<file path="src/rtl/bcd_serial_adder_if.sv">
// Request/result bus of the digit-serial BCD add/subtract unit.
// Handshake semantics: a transfer happens on a rising clk edge where both
// valid and ready are high; the source holds its payload and valid stable
// until that edge, and ready never depends combinationally on valid.
interface bcd_serial_adder_if #(
  parameter int DIGITS = 4
);
  logic                  in_valid;
  logic                  in_ready;
  logic [4*DIGITS-1:0]   in_a;
  logic [4*DIGITS-1:0]   in_b;
  logic                  in_sub;
  logic                  in_carry;
  logic                  out_valid;
  logic                  out_ready;
  logic [4*DIGITS-1:0]   out_result;
  logic                  out_carry;
  logic                  out_error;

  // Issue/writeback side: issues requests and consumes results.
  modport master (
    output in_valid, in_a, in_b, in_sub, in_carry, out_ready,
    input  in_ready, out_valid, out_result, out_carry, out_error
  );

  // Arithmetic unit side.
  modport slave (
    input  in_valid, in_a, in_b, in_sub, in_carry, out_ready,
    output in_ready, out_valid, out_result, out_carry, out_error
  );
endinterface

</file>
<file path="src/rtl/bcd_serial_adder.sv">
// Digit-serial BCD add/subtract unit: one decimal digit per clock, with a
// carry/borrow chain carried across digits. Result registers only change
// when an operation completes.
// Optional feature: define BCD_SERIAL_ADDER_DIGIT_CHECK_EN to flag operand
// digits greater than 9 on out_error; otherwise out_error is tied to 0.
module bcd_serial_adder #(
  parameter int DIGITS = 4
) (
  input  logic                  clk,
  input  logic                  rst,
  bcd_serial_adder_if.slave     bus,
  output logic [1:0]            dbg_state
);

  localparam int IDXW = (DIGITS > 1) ? $clog2(DIGITS) : 1;
  localparam logic [IDXW-1:0] LAST_IDX = IDXW'(DIGITS - 1);

  typedef enum logic [1:0] {IDLE = 2'd0, CALC = 2'd1, DONE = 2'd2} state_t;

  state_t                state, state_next;
  logic [4*DIGITS-1:0]   a_q, b_q, work, result;
  logic                  sub_q, chain, carry;
  logic [IDXW-1:0]       idx;

  logic                  accept, last;
  logic [3:0]            a_i, b_i, digit;
  logic                  chain_next;
  logic [4:0]            sum;
  logic [5:0]            diff;
  logic [4*DIGITS-1:0]   work_next;

  assign accept       = bus.in_valid & bus.in_ready;
  assign last         = (idx == LAST_IDX);
  assign bus.in_ready = (state == IDLE) || ((state == DONE) && bus.out_ready);
  assign bus.out_valid  = (state == DONE);
  assign bus.out_result = result;
  assign bus.out_carry  = carry;
  assign dbg_state      = state;

  // State register.
  always_ff @(posedge clk or posedge rst) begin
    if (rst) state <= IDLE;
    else     state <= state_next;
  end

  // Next-state: DONE can hand straight back to CALC when both handshakes coincide.
  always_comb begin
    state_next = state;
    case (state)
      IDLE: if (bus.in_valid) state_next = CALC;
      CALC: if (last) state_next = DONE;
      DONE: begin
        if (bus.out_ready && bus.in_valid) state_next = CALC;
        else if (bus.out_ready)            state_next = IDLE;
      end
      default: state_next = IDLE;
    endcase
  end

  // One digit of add (decimal adjust by +6) or subtract (adjust by +10).
  always_comb begin
    a_i        = a_q[idx*4 +: 4];
    b_i        = b_q[idx*4 +: 4];
    sum        = {1'b0, a_i} + {1'b0, b_i} + {4'b0, chain};
    diff       = {2'b0, a_i} - {2'b0, b_i} - {5'b0, chain};
    digit      = 4'd0;
    chain_next = 1'b0;
    if (!sub_q) begin
      if (sum > 5'd9) begin
        digit      = sum[3:0] + 4'd6;
        chain_next = 1'b1;
      end else begin
        digit      = sum[3:0];
      end
    end else begin
      if (diff[5]) begin
        digit      = diff[3:0] + 4'd10;
        chain_next = 1'b1;
      end else begin
        digit      = diff[3:0];
      end
    end
    work_next = work;
    work_next[idx*4 +: 4] = digit;
  end

  // Operand capture, digit iteration and result publication.
  always_ff @(posedge clk or posedge rst) begin
    if (rst) begin
      a_q    <= '0;
      b_q    <= '0;
      sub_q  <= 1'b0;
      chain  <= 1'b0;
      idx    <= '0;
      work   <= '0;
      result <= '0;
      carry  <= 1'b0;
    end else if (accept) begin
      a_q    <= bus.in_a;
      b_q    <= bus.in_b;
      sub_q  <= bus.in_sub;
      chain  <= bus.in_carry;
      idx    <= '0;
      work   <= '0;
    end else if (state == CALC) begin
      work  <= work_next;
      chain <= chain_next;
      idx   <= idx + IDXW'(1);
      if (last) begin
        result <= work_next;
        carry  <= chain_next;
      end
    end
  end

`ifdef BCD_SERIAL_ADDER_DIGIT_CHECK_EN
  logic err_work, error, bad_digit;

  assign bad_digit     = (a_i > 4'd9) || (b_i > 4'd9);
  assign bus.out_error = error;

  // Sticky non-BCD flag, presented together with the result.
  always_ff @(posedge clk or posedge rst) begin
    if (rst) begin
      err_work <= 1'b0;
      error    <= 1'b0;
    end else if (accept) begin
      err_work <= 1'b0;
    end else if (state == CALC) begin
      err_work <= err_work | bad_digit;
      if (last) error <= err_work | bad_digit;
    end
  end
`else
  assign bus.out_error = 1'b0;
`endif

endmodule

</file>
<file path="src/flat_wrapper.sv">
// flat-port wrapper written by rule: the top's interface ports become plain ports
module bcd_serial_adder_flat 
#(
  parameter int DIGITS = 4
)
  (clk, rst, dbg_state, bus_in_valid, bus_in_a, bus_in_b, bus_in_sub, bus_in_carry, bus_out_ready, bus_in_ready, bus_out_valid, bus_out_result, bus_out_carry, bus_out_error);
  bcd_serial_adder_if #(.DIGITS(DIGITS)) bus_i ();
  input  logic clk;
  input  logic rst;
  output logic [1:0] dbg_state;
  input wire logic [$bits(bus_i.in_valid)-1:0] bus_in_valid;
  input wire logic [$bits(bus_i.in_a)-1:0] bus_in_a;
  input wire logic [$bits(bus_i.in_b)-1:0] bus_in_b;
  input wire logic [$bits(bus_i.in_sub)-1:0] bus_in_sub;
  input wire logic [$bits(bus_i.in_carry)-1:0] bus_in_carry;
  input wire logic [$bits(bus_i.out_ready)-1:0] bus_out_ready;
  output wire logic [$bits(bus_i.in_ready)-1:0] bus_in_ready;
  output wire logic [$bits(bus_i.out_valid)-1:0] bus_out_valid;
  output wire logic [$bits(bus_i.out_result)-1:0] bus_out_result;
  output wire logic [$bits(bus_i.out_carry)-1:0] bus_out_carry;
  output wire logic [$bits(bus_i.out_error)-1:0] bus_out_error;
  assign bus_i.in_valid = bus_in_valid;
  assign bus_i.in_a = bus_in_a;
  assign bus_i.in_b = bus_in_b;
  assign bus_i.in_sub = bus_in_sub;
  assign bus_i.in_carry = bus_in_carry;
  assign bus_i.out_ready = bus_out_ready;
  assign bus_in_ready = bus_i.in_ready;
  assign bus_out_valid = bus_i.out_valid;
  assign bus_out_result = bus_i.out_result;
  assign bus_out_carry = bus_i.out_carry;
  assign bus_out_error = bus_i.out_error;
  bcd_serial_adder #(.DIGITS(DIGITS)) u_core (.clk(clk), .rst(rst), .bus(bus_i), .dbg_state(dbg_state));
endmodule
</file>
<file path="config.mk">
export PLATFORM = ihp-sg13g2
export DESIGN_NAME = bcd_serial_adder_flat
export DESIGN_NICKNAME = d
export VERILOG_FILES = /design/src/rtl/bcd_serial_adder_if.sv /design/src/rtl/bcd_serial_adder.sv /design/src/flat_wrapper.sv
export SDC_FILE = /design/constraint.sdc
export NUM_CORES = 1
export LEC_CHECK = 0
export ABC_AREA = 1
export ABC_CLOCK_PERIOD_IN_PS = 2000
export BUFFER_PORTS_ARGS = -buffer_cell sg13g2_buf_2
export CAP_MARGIN = 40
export CORE_MARGIN = 18
export CORE_UTILIZATION = 45
export CTS_CLUSTER_SIZE = 8
export DETAILED_ROUTE_END_ITERATION = 10
export PLACE_DENSITY = 0.67
export SLEW_MARGIN = 10
export SYNTH_ARGS = -nofsm -noshare
export SYNTH_HDL_FRONTEND = slang
export SYNTH_SLANG_ARGS = --single-unit
</file>
<file path="constraint.sdc">
create_clock -name clk -period 2 [get_ports clk]
set_input_delay 0.6 -clock clk [delete_from_list [all_inputs] [get_ports clk]]
set_output_delay 0.6 -clock clk [all_outputs]
set_load 0.005 [all_outputs]
</file>
==> reports/summary.txt, run 1 <==
Worst setup SP type -> flop
status -> finished, violations left
Pre-Repair DR Iteration Count -> 4
Critical Path RT -> 2.21 ns
GR Overflow Total -> 0
Worst path top cell family by delay -> simple AND/OR/NAND/NOR gates
Avg Inst Size Synth -> 15.9 um2
#FFs+latches synth -> 71
initial core utilization -> 0.456
drt wl/cell -> 23.0 um
area of the die -> 25100 um2
Hold Fails Final Rpt -> 0
CTS tree -> done
nets -> 582
Finished Layout Cells -> 551
Worst path depth -> 20
Die Ht -> 158 um
critical path cell sequence -> inv_4, nor2_2, buf_1, a21oi_1, nand2_2, nand2_2, nand2_2, nand2_1, nand2_2, xnor2_1, nand2_2, nand2_2, nand2_2, nand2_1, nand2_1, nand2_1, nand2_2, nand2_2, nand3_1, nand2_1
Clk Latency, worst-skew pair -> 0.33 ns
RD Place Congestion -> 0.532
reg2reg setup slack -> 0.12 ns
ANT cells -> 0
Inst Count DP -> 503
Synth Net Count -> 461
failing checks -> fanout limit
kind of end point of the critical path -> flop
sequential share of the synthesized area -> 0.517
worst rel slew slack -> 0.866
htree depth -> 4
Worst Path Arrival -> 2.09 ns
worst reg-to-reg path cell count -> 20
Synth Warn # -> 1
# Taps -> 0
number of global-route vias before repair -> 3201
area grow syn2layout -> 18.8%
CP startpoint -> u_core.idx[1]
via/cell ratio -> 5.79
drt first-iter violations -> 195
Setup Viol. Count Final -> 0
critical path class -> flop to flop
DRC Markers -> 0
delay of the slowest cell on the worst path -> 0.23 ns
unrepaired setup endpoints after global routing -> true
crit path buf inv count -> 2
layout cell share with drive strength beyond 1 -> 0.225
footprint of the multi-input gates -> 2830 um2
post-synth cell types -> 26
clock buffer count from CTS -> 17
# port buffers -> 58
total number of vias -> 3190
clk buf depth -> 2
Reg area -> 3480 um2
initial antenna violation count -> 0
Fmax -> 0.531 GHz
RR Endpoint -> u_core.bus.out_result[14]
die width -> 158 um
max-capacitance violation count -> 0
Final ANT Viol Nets -> 0
worst setup path endpoint -> u_core.bus.out_result[14]
All-Layer GR Usage -> 0.0695
placed wire-length estimate -> 9620 um
pins over their fanout limit -> 1
Tmin final -> 1.88 ns
Slew Limit Fails -> 0
most frequent CP cell -> nand2_2
CP max FO -> 7
Synth Cell Area -> 6730 um2
Root Buffer -> buf_4
first-pass GRT wire length -> 19900 um
worst r2r src -> u_core.idx[1]
Post-Synthesis Cells -> 423
Top-Level Pins -> 60
slowest CP cell -> dfrbpq_2
HP Class -> flop to flop
Clock Skews -> 0.00324 ns
Worst-Margin Slew -> 0.335 ns
period utilization -> 0.942
Reg clk slew, reported paths -> 0.03 ns
largest net degree at the start of global routing -> 17
clk sinks -> 71
drt total wl -> 12700 um
fill cell count -> 840
cts-stage hold buffer count -> 0
FP Rows -> 32
Placeable Area -> 14700 um2
state kept, by name, indices dropped and copies added (netlist names):
| register | cells |
|---|---|
| u_core.dbg_state | 2 |
| u_core.bus.out_result | 16 |
| u_core.work | 16 |
| u_core.sub_q | 1 |
| u_core.a_q | 16 |
| u_core.idx | 2 |
| u_core.chain | 1 |
| u_core.b_q | 16 |
| u_core.bus.out_carry | 1 |
per-layer routing:
metal,GRT usage,vias to the layer above,wire (um)
Metal1,-,1684,-
Metal2,0.172,1442,6740
Metal3,0.111,64,5510
Metal4,0.00202,0,441
Metal5,0,-,0
logic make-up after synthesis:
logic type / Yosys count / share of synthesized area
muxes: 25 / 0.0674
DFF: 71 / 0.517
AOI/OAI and AO/OA: 62 / 0.0854
other: 1 / 0.00108
and+or+nand+nor: 197 / 0.239
xor gates and xnor gates: 9 / 0.0194
buffers and inverters: 58 / 0.0714
cell type report:
| class | instances | area share |
|---|---|---|
| repair buffers | 120 | 0.126 |
| multi-input cells | 293 | 0.354 |
| clock buffers | 17 | 0.0490 |
| flip-flops and latches | 71 | 0.435 |
| inverters | 40 | 0.0288 |
| clock inverters | 9 | 0.00612 |
| tie cells | 1 | 0.000907 |
through the flow:
| step | hold WS [ns] | setup WS [ns] | cell area (um2) | setup TNS [ns] | utilization |
|---|---|---|---|---|---|
| after floorplan | 0.269 | 0.322 | 6730 | 0 | - |
| after global placement | 0.281 | 0.0965 | 7310 | 0 | 0.495 |
| after detailed placement | 0.284 | 0.0541 | 7310 | 0 | 0.495 |
| after CTS | 0.295 | 0.0422 | 7750 | 0 | 0.525 |
| after global routing | 0.307 | -0.0576 | 8000 | -0.276 | 0.542 |
| final | 0.293 | 0.116 | 8000 | 0 | 0.542 |
how the worst min path moves through the flow:
stage                                from  slack (ns)  depth (start not counted)               to
after floorplan           u_core.work[13]        0.27                          2  u_core.work[13]
after global placement     u_core.work[0]        0.28                          2   u_core.work[0]
after detailed placement   u_core.work[0]        0.28                          2   u_core.work[0]
after CTS                  u_core.work[0]        0.29                          2   u_core.work[0]
after global routing       u_core.b_q[15]        0.31                          2   u_core.b_q[15]
final                      u_core.b_q[15]        0.29                          2   u_core.b_q[15]
worst min-delay path: cells and delay by family (launching register included):
family	cells	cell delay, ns
compound gates	1	0.05
buf+inv	1	0.04
flops	1	0.17
timing repair:
item,4_1_cts,5_1_grt
resized for setup,0,23
setup buffers,0,22
hold endpoints to repair,0,0
endpoints found under the setup margin,0,17
Yosys cell counts:
cell type	instances	area, um2
a21oi_1	21	191
a21oi_2	1	14.5
a22oi_1	4	43.4
buf_1	11	79.8
buf_16	2	90.7
buf_2	1	9.07
buf_4	2	29.0
buf_8	2	47.2
dfrbpq_1	71	3480
inv_1	38	207
inv_2	1	7.26
inv_4	1	10.9
mux2_1	25	454
nand2_1	95	689
nand2_2	12	131
nand2b_1	13	118
nand2b_2	1	14.5
nand3_1	29	263
nand4_1	8	87.1
nor2_1	32	232
nor2_2	4	43.5
nor2b_1	3	27.2
o21ai_1	36	327
tielo	1	7.26
xnor2_1	3	43.5
xor2_1	6	87.1
layout by cell type (no fill, tap or decap):
cell type,n
tielo,1
nand2b_2,1
inv_2,4
buf_1,56
buf_8,17
nor2_1,28
xnor2_1,3
o21ai_1,36
nor2b_1,3
buf_4,2
inv_1,44
nand3_1,29
a21oi_2,2
nand2b_1,13
nor2_2,8
buf_2,62
a22oi_1,4
dfrbpq_1,69
nand2_1,82
a21oi_1,20
inv_4,1
nand4_1,8
mux2_1,25
xor2_1,6
dfrbpq_2,2
nand2_2,25
Power of run 1 is not shown: default switching activity piles up to over one toggle a cycle in this logic, so the estimate is an artifact.
==> inputs of run 2 (changes only) <==
Settings changed: CORE_MARGIN 18 to 24.
==> run 2 against run 1 <==
  * The run still ends with fanout limit unresolved
  * Setup slack lost 0.035 ns
  * Global-route usage shrank 0.57 points
  * Sequential share of layout area shrank 0.14 points
  * Via count shrank 0.63%
  * Maximum frequency shrank 1.8%
  * Critical path depth shrank 2
  * Routed wire length grew 5.3%
  * Cell area grew 0.32%
  * Die area grew 16%
  * Register-to-register slack lost 0.03 ns
  * Count of clock-buffer cells in the layout is the same
  * Non-clock buffer count grew 1
==> reports/summary.txt, run 2 (synthesized netlist as in run 1, its figures left out) <==
status -> finished, violations left
failing checks -> fanout limit
GR Overflow Total -> 0 (unchanged)
Finished Layout Cells -> 552 (+0.18%)
Worst Path Arrival -> 2.13 ns (+0.04 ns)
Placeable Area -> 14300 um2 (-3.1%)
initial antenna violation count -> 0 (unchanged)
Setup Viol. Count Final -> 0 (unchanged)
Die Ht -> 170 um (+7.6%)
leading cell type in the layout, fill and taps excluded -> nand2_1
pins over their fanout limit -> 1 (unchanged)
max-capacitance violation count -> 0 (unchanged)
clk sinks -> 71 (unchanged)
Top-Level Pins -> 60 (unchanged)
DRC Markers -> 0 (unchanged)
Clock Skews -> 0.00395 ns (+0.000716 ns)
Worst setup SP type -> flop
htree depth -> 4 (unchanged)
drt wl/cell -> 24.2 um (+5.1%)
Metal4 routed WL -> 512 um (+16%)
Final ANT Viol Nets -> 0 (unchanged)
Pre-Repair DR Iteration Count -> 4 (unchanged)
clock buffer count from CTS -> 17 (unchanged)
worst rel slew slack -> 0.859 (-0.00712)
Worst-Margin Slew -> 0.353 ns (+0.0179 ns)
placed wire-length estimate -> 10400 um (+8.4%)
initial core utilization -> 0.471 (+0.0147)
unrepaired setup endpoints after global routing -> true
ANT cells -> 0 (unchanged)
worst r2r src -> u_core.idx[0]
first-pass GRT wire length -> 20700 um (+4.3%)
layout cell share with drive strength beyond 1 -> 0.239 (+0.0141)
CP startpoint -> u_core.idx[0]
largest net degree at the start of global routing -> 17 (unchanged)
area grow syn2layout -> 19.2%
# port buffers -> 58 (unchanged)
Metal3 routed WL -> 5780 um (+4.9%)
Tmin final -> 1.92 ns (+0.0346 ns)
RD Place Congestion -> 0.511 (-3.9%)
# Taps -> 0 (unchanged)
RR Endpoint -> u_core.work[1]
Clk Latency, worst-skew pair -> 0.33 ns (about the same)
Min Hold Slack -> 0.295 ns (+0.00199 ns)
critical path class -> flop to flop
total number of vias -> 3170 (-0.63%)
commonest cells after routing, fill and taps aside -> nand2_1 (78), dfrbpq_1 (69), buf_2 (68)
kind of end point of the critical path -> flop
nets -> 583 (+0.17%)
cts-stage hold buffer count -> 0 (unchanged)
Reg clk slew, reported paths -> 0.03 ns (about the same)
area of the die -> 29000 um2 (+16%)
period utilization -> 0.959 (+0.0173)
Root Buffer -> buf_4
CP max FO -> 7 (unchanged)
Util after Layout -> 0.562 (+0.0193)
clk buf depth -> 2 (unchanged)
Inst Count DP -> 504 (+0.20%)
CTS tree -> done
Fmax -> 0.521 GHz (-1.8%)
Slew Limit Fails -> 0 (unchanged)
Critical Path RT -> 2.21 ns (about the same)
drt first-iter violations -> 189 (-3.1%)
HP Class -> flop to flop
FP Rows -> 31 (-3.1%)
Hold Path Depth -> 2 (unchanged)
worst reg-to-reg path cell count -> 18 (-10%)
All-Layer GR Usage -> 0.0639 (-0.00568)
Hold Fails Final Rpt -> 0 (unchanged)
top layer in use -> Metal4
hold-critical path endpoint -> u_core.work[13]
via/cell ratio -> 5.74 (-0.81%)
die width -> 170 um (+7.6%)
reg2reg setup slack -> 0.08 ns (-0.03 ns)
Metal2 WL -> 7070 um (+4.9%)
worst hold start -> u_core.work[13]
number of global-route vias before repair -> 3182 (-0.59%)
drt total wl -> 13400 um (+5.3%)
## run 2: changes by cell type in the layout (fill, tap and decap cells not counted), sizes merged
| cell | previous run | this run |
|---|---|---|
| buf | 137 | 138 |
## run 2: critical path: stages, from the launching register on
cell and delay (ns):
dfrbpq_2 0.22, nor2_2 0.17, buf_2 0.14, a22oi_1 0.08
nand2_2 0.06, xnor2_1 0.14, nand2_1 0.13, nand2_2 0.06
nand2_2 0.06, o21ai_1 0.08, nand2_2 0.12, nand2_2 0.05
inv_1 0.04, o21ai_1 0.11, nand2_2 0.08, buf_1 0.10
nand2_1 0.04, nand3_1 0.07, nand2_1 0.05
## run 2: stage by stage
| stage | setup TNS [ns] | worst slack (ns) | cell area, um2 |
|---|---|---|---|
| 2_1_floorplan | 0 | 0.322 | 6730 |
| 3_3_place_gp | 0 | 0.0514 | 7320 |
| 3_5_place_dp | -0.0212 | -0.0212 | 7320 |
| 4_1_cts | 0 | 0.00752 | 7770 |
| 5_1_grt | -0.299 | -0.0501 | 8030 |
| 6_report | 0 | 0.0817 | 8030 |
## run 2: worst max path at each step
| stage | cells after the start | to | slack [ns] |
|---|---|---|---|
| finish | 18 | u_core.work[1] | 0.08 |
| global route | 22 | u_core.work[6] | -0.05 |
| floorplan | 16 | u_core.work[9] | 0.32 |
| CTS | 19 | u_core.bus.out_result[14] | 0.008 |
| detailed placement | 19 | u_core.bus.out_result[14] | -0.02 |
| global placement | 17 | u_core.bus.out_result[14] | 0.05 |
## run 2: area by class of cell
type / count / area, um2
clock buffers: 17 / 392
clock inverters: 9 / 49.0
fillers: 784 / 6260
inverters: 40 / 229
multi-input cells: 293 / 2850
flip-flops and latches: 71 / 3480
tie cells: 1 / 7.26
repair buffers: 121 / 1020
## run 2: routing by layer
layer	up-vias	track usage
Metal5	-	0
Metal3	96	0.101
Metal2	1392	0.160
Metal4	0	0.000780
Metal1	1682	-
## run 2: repair_timing
action	CTS	global route
pin swaps	1	19
setup buffers	1	21
gates resized for setup	1	27
cloned	0	0
endpoints found under the setup margin	3	16
Power of run 2 is left out for the same reason.
